`config.mk`:
```
export PLATFORM = ihp-sg13g2
export DESIGN_NAME = bcd_entry_reg
export DESIGN_NICKNAME = d
export VERILOG_FILES = /design/src/rtl/bcd_entry_reg.sv
export SDC_FILE = /design/constraint.sdc
export NUM_CORES = 1
export LEC_CHECK = 0
export BUFFER_PORTS_ARGS = -buffer_cell sg13g2_buf_4
export CORE_AREA = 18 18 102 105
export DETAILED_ROUTE_END_ITERATION = 10
export DIE_AREA = 0 0 120 123
export PLACE_DENSITY = 0.84
export SLEW_MARGIN = 20
export SYNTH_ARGS = -nofsm -noshare
export SYNTH_HDL_FRONTEND = slang
export SYNTH_SLANG_ARGS = --single-unit
```
`constraint.sdc`:
```
create_clock -name clk -period 3.5 [get_ports clk]
set_input_delay 0.175 -clock clk [delete_from_list [all_inputs] [get_ports clk]]
set_output_delay 0.175 -clock clk [all_outputs]
set_load 0.03 [all_outputs]
```
`src/rtl/bcd_entry_reg.sv`:
```
// Keypad BCD operand entry register: collects decimal digits, supports backspace,
// clear and enter, then offers the packed BCD operand downstream with valid/ready.
module bcd_entry_reg #(
  parameter int unsigned DIGIT_NUM = 8
) (
  input  logic                   clk,
  input  logic                   reset,
  input  logic                   key_valid,
  input  logic [4:0]             key_code,
  output logic                   key_ready,
  output logic [4*DIGIT_NUM-1:0] operand,
  output logic                   operand_valid,
  input  logic                   operand_ready,
  output logic [3:0]             digit_count,
  output logic                   overflow
);

  localparam int unsigned OpW      = 4 * DIGIT_NUM;
  localparam logic [3:0]  DigitMax = 4'(DIGIT_NUM);

  localparam logic [4:0] KeyBksp  = 5'd10;
  localparam logic [4:0] KeyClear = 5'd11;
  localparam logic [4:0] KeyEnter = 5'd12;

  typedef enum logic [1:0] {
    StEmpty   = 2'd0,
    StEntry   = 2'd1,
    StPresent = 2'd2
  } state_e;

  state_e           state_q;
  logic [OpW-1:0]   operand_q;
  logic [3:0]       count_q;
  logic             ovf_q;
  logic             key_ready_q;
  logic             valid_q;

  always_ff @(posedge clk or posedge reset) begin
    if (reset) begin
      state_q     <= StEmpty;
      operand_q   <= '0;
      count_q     <= '0;
      ovf_q       <= 1'b0;
      key_ready_q <= 1'b1;
      valid_q     <= 1'b0;
    end else begin
      unique case (state_q)
        StEmpty, StEntry: begin
          if (key_valid) begin
            if (key_code <= 5'd9) begin
              if (count_q == 4'd0) begin
                // Leading zeros are swallowed so digit_count tracks significant digits.
                if (key_code[3:0] != 4'd0) begin
                  operand_q <= OpW'(key_code[3:0]);
                  count_q   <= 4'd1;
                  state_q   <= StEntry;
                end
              end else if (count_q < DigitMax) begin
                operand_q <= {operand_q[OpW-5:0], key_code[3:0]};
                count_q   <= count_q + 4'd1;
              end else begin
                ovf_q <= 1'b1;
              end
            end else if (key_code == KeyBksp) begin
              if (count_q != 4'd0) begin
                operand_q <= {4'h0, operand_q[OpW-1:4]};
                count_q   <= count_q - 4'd1;
                if (count_q == 4'd1) begin
                  state_q <= StEmpty;
                end
              end
            end else if (key_code == KeyClear) begin
              operand_q <= '0;
              count_q   <= '0;
              ovf_q     <= 1'b0;
              state_q   <= StEmpty;
            end else if (key_code == KeyEnter) begin
              state_q     <= StPresent;
              key_ready_q <= 1'b0;
              valid_q     <= 1'b1;
            end
          end
        end
        StPresent: begin
          if (operand_ready) begin
            operand_q   <= '0;
            count_q     <= '0;
            ovf_q       <= 1'b0;
            state_q     <= StEmpty;
            key_ready_q <= 1'b1;
            valid_q     <= 1'b0;
          end
        end
        default: begin
          state_q     <= StEmpty;
          operand_q   <= '0;
          count_q     <= '0;
          ovf_q       <= 1'b0;
          key_ready_q <= 1'b1;
          valid_q     <= 1'b0;
        end
      endcase
    end
  end

  assign key_ready     = key_ready_q;
  assign operand_valid = valid_q;
  assign operand       = operand_q;
  assign digit_count   = count_q;
  assign overflow      = ovf_q;

endmodule

```
==> impl_metrics.json, run 1 <==
{
  "status": "finished clean",
  "dieArea_mm2": 0.01476,
  "grt_pass1_wl_mm": 12.41,
  "synth_top_area_share_pct": 50.54,
  "cts_buffer_depth": 2,
  "crit_buf_inv": 4,
  "cp_top_family": "buffers and inverters",
  "wl_metal4_um": 354,
  "grt_max_degree": 9,
  "die_y_um": 123,
  "syn_area_per_cell_um2": 16.84,
  "fin_util_pct": 67.42,
  "fill_cells": 342,
  "metal2_length_mm": 4.119,
  "path_clk_slew_ps": 50,
  "drv_cap": 0,
  "final-seq-area_mm2": 0.002009,
  "end_kind": "register",
  "clk_latency_ps": 220,
  "ctsResizeCount": 0,
  "cp-start-kind": "register",
  "taps": 0,
  "gp_routability_congestion": 0.4970,
  "cp.required_ps": 3580,
  "power.leakage_nw": 171.1,
  "power_density_mw_per_mm2": 226.3,
  "cp_max_fo": 8,
  "syn-instance-count": 236,
  "firstDrtPassIters": 4,
  "numCtsBuffers": 9,
  "slew_headroom_pct": 82.24,
  "ios": 48,
  "slowest_delay_ps": 410,
  "vias": 1974,
  "wl_mm": 7.669,
  "synth_area_leaders": "dfrbpq_1, o21ai_1, a22oi_1",
  "hold_viol_final": 0,
  "nets": 309,
  "syn_nets": 245,
  "rows": 22,
  "drive_gt1_share_pct": 19.34,
  "grt_pass1_vias": 1900,
  "ys_seq_elements": 41,
  "hold_path_class": "primary input to register",
  "worstMarginPinSlew_ps": 445.2,
  "ys_top_cells_by_count": "dfrbpq_1, o21ai_1, nand2_1",
  "vias_per_cell": 6.472,
  "gr-total-overflow": 0,
  "ys_warn_count": 1,
  "grt_usage_pct": 7.394,
  "peakVddDrop_mv": 2.177,
  "slowest_stage": "a221oi_1",
  "synth_seq_area_share_pct": 50.54,
  "antenna_left": 0,
  "wire_per_inst_um": 25.14,
  "syn2layout_area_growth_pct": 17.80,
  "synthFlopType": "dfrbpq_1",
  "drv_fanout": 0,
  "syn_area_mm2": 0.003975,
  "die_w_um": 120,
  "cts.sinks": 41,
  "period_needed_ps": 1980,
  "place_inst": 289,
  "port_buffers": 47,
  "slew_viol_final": 0,
  "fmax_mhz": 505.1,
  "wl_metal3_mm": 3.196,
  "cp_common_cell": "buf_1",
  "antenna_found_initial": 0,
  "post-cts-setup-buffers": 0,
  "core-area_mm2": 0.006946,
  "worstPathCellList": "buf_1 -> nor2b_1 -> a221oi_1 -> nand3_1 -> buf_1 -> buf_1 -> buf_1 -> o21ai_1",
  "rsz0062_at_grt": "false",
  "multi_input_area_mm2": 0.001579,
  "setup_violations": 0,
  "cts_tree": "built",
  "post-dp-hpwl_mm": 5.852,
  "dp_slack_ps": 1595,
  "min_period_over_period_pct": 56.56,
  "antenna_cells": 0,
  "arrival_ps": 2060,
  "tns_ps": 0,
  "path_class": "register to register",
  "synth_top_area_cell": "dfrbpq_1",
  "cts_hold_buf": 0,
  "worst_slack_ps": 1520,
  "synth_cell_types": 29,
  "cts_max_level": 3,
  "drtIter0Drc": 115,
  "fin_cells": 305,
  "start_util_pct": 57.24,
  "root_buffer": "buf_4",
  "skew_ps": 4.052,
  "drc": 0
}
[power breakdown]
part,internal [mW],switching (mW)
clock,0.100,0.108
combinational,0.0619,0.0942
sequential,0.673,0.0218
total,0.836,0.224
[through the flow]
step	power [mW]	hold slack (ps)	cell area (um2)
2_1_floorplan	0.8069	302.9	3975
5_1_grt	1.096	195.6	4683
3_5_place_dp	0.8582	280.1	4514
4_1_cts	1.063	186.5	4683
6_report	1.060	195.1	4683
3_3_place_gp	0.8558	287.9	4514
[tightest hold or removal path: stages]
cell and delay, ps:
buf_4 70, a22oi_1 80, o21ai_1 60
[layer usage]
metal	vias up	part of all wire, %	GRT usage (%)
Metal1	1019	-	-
Metal5	-	0	0
Metal3	62	42	10.77
Metal2	893	54	19.68
Metal4	0	4.6	0.03100
[logic make-up (layout without fill, tap and decap cells)]
| kind of cell | Yosys count | in the layout | synth area share [%] |
|---|---|---|---|
| XOR/XNOR | 1 | 1 | 0.3652 |
| buffers and inverters | 31 | 100 | 9.770 |
| AO/OA/AOI/OAI | 82 | 82 | 20.88 |
| AND/OR/NAND/NOR | 78 | 78 | 17.03 |
| multiplexers | 3 | 3 | 1.415 |
| flip-flops | 41 | 41 | 50.54 |
[cell usage in the layout, fill, tap and decap left out, types with 2 or more instances in the layout]
cell type   n
mux2_1      2
inv_1      20
nand4_1     5
buf_1      24
and2_1      2
nand2_1    37
nor4_1      2
nand3_1     8
a221oi_1    4
nor2_1      6
dfrbpq_1   41
a21oi_1     3
buf_4      56
and3_1      3
a21o_1      2
nor2b_1     5
nor3_1      3
nand2b_1    2
a22oi_1    32
o21ai_1    41
[state kept, by name, summed over array words and instances (netlist names)]
signal,count
digit_count,4
operand,32
key_ready,1
operand_valid,1
overflow,1
state_q,2
[final cells by class]
cell class	count	share of cell area [%]
Inverter	13	1.511
Timing Repair Buffer	71	18.29
Multi-Input combinational cell	164	33.71
Clock buffer	9	2.790
Clock inverter	7	0.8136
Sequential cell	41	42.89
[path summary, 6_finish.rpt]
kind | slack, ps | cells after the start | to | start
setup / recovery | 1520 | 8 | operand[16]$_DFFE_PP0P_ | state_q[1]$_DFFE_PP0P_
hold / removal | 200 | 3 | operand[0]$_DFFE_PP0P_ | key_code[0]
setup reg to reg | 1520 | 8 | operand[16]$_DFFE_PP0P_ | state_q[1]$_DFFE_PP0P_
hold reg to reg | 300 | 2 | operand_valid$_DFFE_PP0P_ | operand_valid$_DFFE_PP0P_
max in group asynchronous | 2650 | 4 | digit_count[3]$_DFFE_PP0P_ | reset
min in group asynchronous | 310 | 2 | operand[10]$_DFFE_PP0P_ | reset
No activity file was read; power rests on OpenSTA's default activity.
==> inputs of run 2 (changes only) <==
- CORE_AREA: 18 18 102 105 -> 18 18 105 108
- DIE_AREA: 0 0 120 123 -> 0 0 123 126
- PLACE_DENSITY: 0.84 -> 0.79
- clock period: 3.5 -> 1.9 ns (I/O delays scaled with it)
==> run 2 against run 1 <==
  * Hold slack got worse by 74 ps
  * Sequential power increased by 86%
  * Critical path depth decreased by 1
  * First-iteration DRC count increased by 71%
  * Die area increased by 5.0%
  * Utilization decreased by 4.6 points
  * Clock-buffer cell count unchanged
  * Non-clock buffer count increased by 3
  * Via count increased by 2.3%
  * Final cell count increased by 0.98%
  * Wire length increased by 2.1%
  * Critical path type unchanged
  * Critical endpoint is now operand[15]$_DFFE_PP0P_
  * Largest cell class unchanged
  * Highest routed layer unchanged
==> impl_metrics.json, run 2 (synthesis gave the netlist of run 1 again) <==
{
  "peakVddDrop_mv": 5.754,
  "setup_violations": 0,
  "core-area_mm2": 0.007512,
  "cp_max_fo": 8,
  "grt.metal3_usage_pct": 11.07,
  "gr-total-overflow": 0,
  "min_period_over_period_pct": 85.43,
  "firstDrtPassIters": 4,
  "final_cell_mix": "buf_4, o21ai_1, dfrbpq_1, nand2_1, a22oi_1",
  "cts.sinks": 41,
  "r2r_start": "digit_count[1]$_DFFE_PP0P_",
  "status": "finished clean",
  "busiest_layer": "Metal2",
  "drc": 0,
  "fmax_mhz": 616.1,
  "wl_metal4_um": 282,
  "multi_input_area_mm2": 0.001579,
  "grtUsagemetal4_pct": 0,
  "root_buffer": "buf_4",
  "wl_metal3_mm": 3.560,
  "ios": 48,
  "skew_ps": 7.381,
  "grt_pass1_wl_mm": 12.84,
  "dieArea_mm2": 0.01550,
  "post-cts-setup-buffers": 0,
  "grt_usage_pct": 7.298,
  "path_clk_slew_ps": 50,
  "cts_tree": "built",
  "arrival_ps": 1710,
  "drv_cap": 0,
  "power_density_mw_per_mm2": 415.3,
  "rsz0062_at_grt": "false",
  "slew_viol_final": 0,
  "r2r_slack_ps": 280,
  "clk_latency_ps": 230,
  "rr_worst_depth": 7,
  "grtUsagemetal2_pct": 19.27,
  "syn2layout_area_growth_pct": 18.71,
  "worstSetupEndpoint": "operand[15]$_DFFE_PP0P_",
  "hold_path_class": "primary input to register",
  "slew_headroom_pct": 87.57,
  "drv_fanout": 0,
  "final-seq-area_mm2": 0.002009,
  "final_common_cell": "buf_4",
  "cp-startpoint": "digit_count[1]$_DFFE_PP0P_",
  "taps": 0,
  "vias": 2020,
  "tns_ps": 0,
  "gp_routability_congestion": 0.5094,
  "metal2_length_mm": 3.989,
  "r2r_end": "operand[15]$_DFFE_PP0P_",
  "start_util_pct": 52.92,
  "cp.required_ps": 1990,
  "antenna_left": 0,
  "cp-start-kind": "register",
  "path_class": "register to register",
  "post-dp-hpwl_mm": 6.150,
  "ctsResizeCount": 0,
  "cts_hold_buf": 0,
  "period_needed_ps": 1623,
  "rows": 23,
  "hp-start": "key_code[2]",
  "fill_cells": 391,
  "hold_viol_final": 0,
  "grt_pass1_vias": 1988,
  "cts_buffer_depth": 2,
  "wl_mm": 7.832,
  "power.leakage_nw": 204.7,
  "port_buffers": 47,
  "antenna_found_initial": 0,
  "largest_reg_flops": 32,
  "p_total_mw": 1.960,
  "die_w_um": 123,
  "antenna_cells": 0,
  "drive_gt1_share_pct": 21.75,
  "drtIter0Drc": 197,
  "wire_per_inst_um": 25.43,
  "worstMarginPinSlew_ps": 311.6,
  "grt_max_degree": 9,
  "end_kind": "register",
  "vias_per_cell": 6.558,
  "numCtsBuffers": 9,
  "cts_max_level": 3,
  "nets": 312,
  "die_y_um": 126
}
[run 2: how the worst min path moves through the flow]
stage,end,depth (start not counted)
2_1_floorplan,state_q[1]$_DFFE_PP0P_,2
4_1_cts,state_q[1]$_DFFE_PP0P_,3
3_3_place_gp,operand_valid$_DFFE_PP0P_,2
5_1_grt,operand[0]$_DFFE_PP0P_,3
3_5_place_dp,operand[2]$_DFFE_PP0P_,2
6_report,state_q[1]$_DFFE_PP0P_,3
[run 2: power breakdown]
part | internal (mW) | total, mW | switching, mW
registers | 1.24 | 1.29 | 0.0453
clock network | 0.185 | 0.387 | 0.201
logic | 0.117 | 0.288 | 0.171
total | 1.54 | 1.96 | 0.417
[run 2: final cells by class]
type / count / share of cell area [%]
multi-input combinational: 164 / 33.45
timing repair buffer: 74 / 18.92
inverter: 13 / 1.499
clock buffer: 9 / 2.768
clock inverter: 7 / 0.8074
sequential: 41 / 42.56
[run 2: per-stage QoR]
step	worst slack (ps)	instances	instance area (um2)	hold WS, ps	utilization [%]
floorplan	545.9	236	3975	228.6	-
global placement	383.1	292	4551	289.1	60.58
detailed placement	341.9	292	4551	298.3	60.58
CTS	318.8	308	4719	111.9	62.83
global route	175.3	308	4719	122.9	62.83
finish	276.9	308	4719	121.4	62.83
[run 2: per-layer routing]
metal   up-vias  part of all wire [%]
Metal1     1024                     -
Metal2      923                    51
Metal3       73                    45
Metal4        0                   3.6
Metal5        -                     0
[run 2: critical path, stage by stage, from the launching register on]
cell and delay, ps:
dfrbpq_1 250, nor4_2 220, nand4_1 340, nand3_1 250
buf_2 170, buf_2 130, nand2_1 70, o21ai_1 50
==> inputs of run 3 (changes only) <==
- BUFFER_PORTS_ARGS: -buffer_cell sg13g2_buf_4 -> -buffer_cell sg13g2_buf_2
- SKIP_LAST_GASP: default -> 1
==> run 3 against run 2 <==
  * Register-to-register slack improved by 96 ps
  * Hold slack worse by 15 ps
  * Non-clock buffer count up 4
  * Sequential share of layout area grew 2.3 points
==> impl_metrics.json, run 3 (synthesis gave the netlist of run 1 again) <==
{
  "r2r_slack_ps": 370,
  "worstMarginPinSlew_ps": 331.6,
  "period_needed_ps": 1527,
  "post-dp-hpwl_mm": 5.914,
  "wl_metal4_um": 247,
  "dieArea_mm2": 0.01550,
  "cp-start-kind": "register",
  "clk_latency_ps": 220,
  "rsz0062_at_grt": "false",
  "antenna_found_initial": 0,
  "clkPwrFrac_pct": 20.1,
  "rows": 23,
  "gp_routability_congestion": 0.5101,
  "antenna_cells": 0,
  "post-cts-setup-buffers": 0,
  "syn2layout_area_growth_pct": 12.64,
  "grt_max_degree": 9,
  "cp.required_ps": 2000,
  "swShare_pct": 21.57,
  "rr_worst_depth": 8,
  "cts_buffer_depth": 2,
  "die_y_um": 126,
  "grt_pass1_vias": 2011,
  "hp-start": "operand_ready",
  "port_buffers": 47,
  "r2r_end": "operand[26]$_DFFE_PP0P_",
  "metal2_length_mm": 3.752,
  "firstDrtPassIters": 4,
  "drv_cap": 0,
  "slew_viol_final": 0,
  "fin_util_pct": 59.61,
  "fmax_mhz": 655.0,
  "peakVddDrop_mv": 2.910,
  "wire_per_inst_um": 24.44,
  "ios": 48,
  "p_switching_mw": 0.4171,
  "setup_violations": 0,
  "arrival_ps": 1620,
  "wl_mm": 7.625,
  "ctsResizeCount": 0,
  "hold_path_depth": 4,
  "slew_headroom_pct": 86.78,
  "grt_usage_pct": 7.148,
  "min_period_over_period_pct": 80.35,
  "end_kind": "register",
  "seq_power_share_pct": 66.3,
  "die_w_um": 123,
  "core-area_mm2": 0.007512,
  "power_density_mw_per_mm2": 431.8,
  "cts.sinks": 41,
  "p_int_mw": 1.516,
  "root_buffer": "buf_4",
  "start_util_pct": 52.92,
  "min_to": "state_q[1]$_DFFE_PP0P_",
  "cp_max_fo": 8,
  "power.leakage_nw": 205.3,
  "drive_gt1_share_pct": 18.91,
  "drv_fanout": 0,
  "vias": 2018,
  "antenna_left": 0,
  "gr-total-overflow": 0,
  "grt_pass1_wl_mm": 12.70,
  "cts_tree": "built",
  "cts_hold_buf": 0,
  "drc": 0,
  "r2r_start": "state_q[1]$_DFFE_PP0P_",
  "cts_max_level": 3,
  "largest_reg_flops": 32,
  "path_clk_slew_ps": 50,
  "tns_ps": 0,
  "skew_ps": 3.993,
  "taps": 0,
  "numCtsBuffers": 9,
  "drtIter0Drc": 127,
  "hold_path_class": "primary input to register",
  "path_class": "register to register",
  "comb_power_share_pct": 13.6,
  "status": "finished clean",
  "final_cell_mix": "buf_2, o21ai_1, dfrbpq_1, nand2_1, a22oi_1",
  "nets": 316,
  "wl_metal3_mm": 3.625,
  "hold_viol_final": 0,
  "final_common_cell": "buf_2",
  "vias_per_cell": 6.468
}
[run 3: cell types whose count changed in the layout (fill, tap and decap cells not counted)]
cell and change:
buf_4 -47, buf_2 +39, buf_1 +12
[run 3: routing by layer]
layer   GRT usage, %  share of wire [%]
Metal3         11.43                 48
Metal2         17.86                 49
Metal5             0                  0
Metal4        0.2155                3.2
[run 3: how the worst max path moves through the flow]
| stage | cells after the start | start | to | slack (ps) |
|---|---|---|---|---|
| final | 8 | state_q[1]$_DFFE_PP0P_ | operand[26]$_DFFE_PP0P_ | 370 |
| after global routing | 8 | state_q[1]$_DFFE_PP0P_ | operand[3]$_DFFE_PP0P_ | 190 |
| after CTS | 7 | digit_count[1]$_DFFE_PP0P_ | operand[26]$_DFFE_PP0P_ | 390 |
| after detailed placement | 7 | digit_count[1]$_DFFE_PP0P_ | operand[26]$_DFFE_PP0P_ | 400 |
| after global placement | 7 | digit_count[1]$_DFFE_PP0P_ | operand[26]$_DFFE_PP0P_ | 450 |
| after floorplan | 7 | digit_count[0]$_DFFE_PP0P_ | digit_count[2]$_DFFE_PP0P_ | 550 |
[run 3: worst max-delay path, stage by stage, from the launching register on]
cell and delay [ps]:
dfrbpq_1 230, buf_1 130, nor2_1 150, nand4_1 280
nand3_1 150, buf_1 150, buf_1 180, nand2_1 90
o21ai_1 40
[run 3: power groups by stage]
stage,combinational [mW],sequential [mW],clock (mW)
floorplan,0.158,1.33,0
global placement,0.260,1.30,0
detailed placement,0.261,1.30,0
CTS,0.264,1.28,0.401
global route,0.289,1.29,0.442
finish,0.263,1.28,0.389
[run 3: final cells by class]
cell class | instances | area (um2)
fill | 434 | 3034
sequential | 41 | 2009
multi-input combinational | 164 | 1579
timing repair buffer | 78 | 651.4
clock buffer | 9 | 130.6
inverter | 13 | 70.76
clock inverter | 7 | 38.10
[run 3: metrics by stage]
step | instance area (um2) | cells | power (mW) | hold WS [ps] | worst slack [ps]
after floorplan | 3975 | 236 | 1.486 | 228.6 | 545.9
after global placement | 4309 | 296 | 1.555 | 289.4 | 447.6
after detailed placement | 4309 | 296 | 1.559 | 278.2 | 396.8
after CTS | 4478 | 312 | 1.947 | 92.91 | 392.5
after global routing | 4478 | 312 | 2.018 | 88.59 | 190.7
final | 4478 | 312 | 1.934 | 106.4 | 373.4
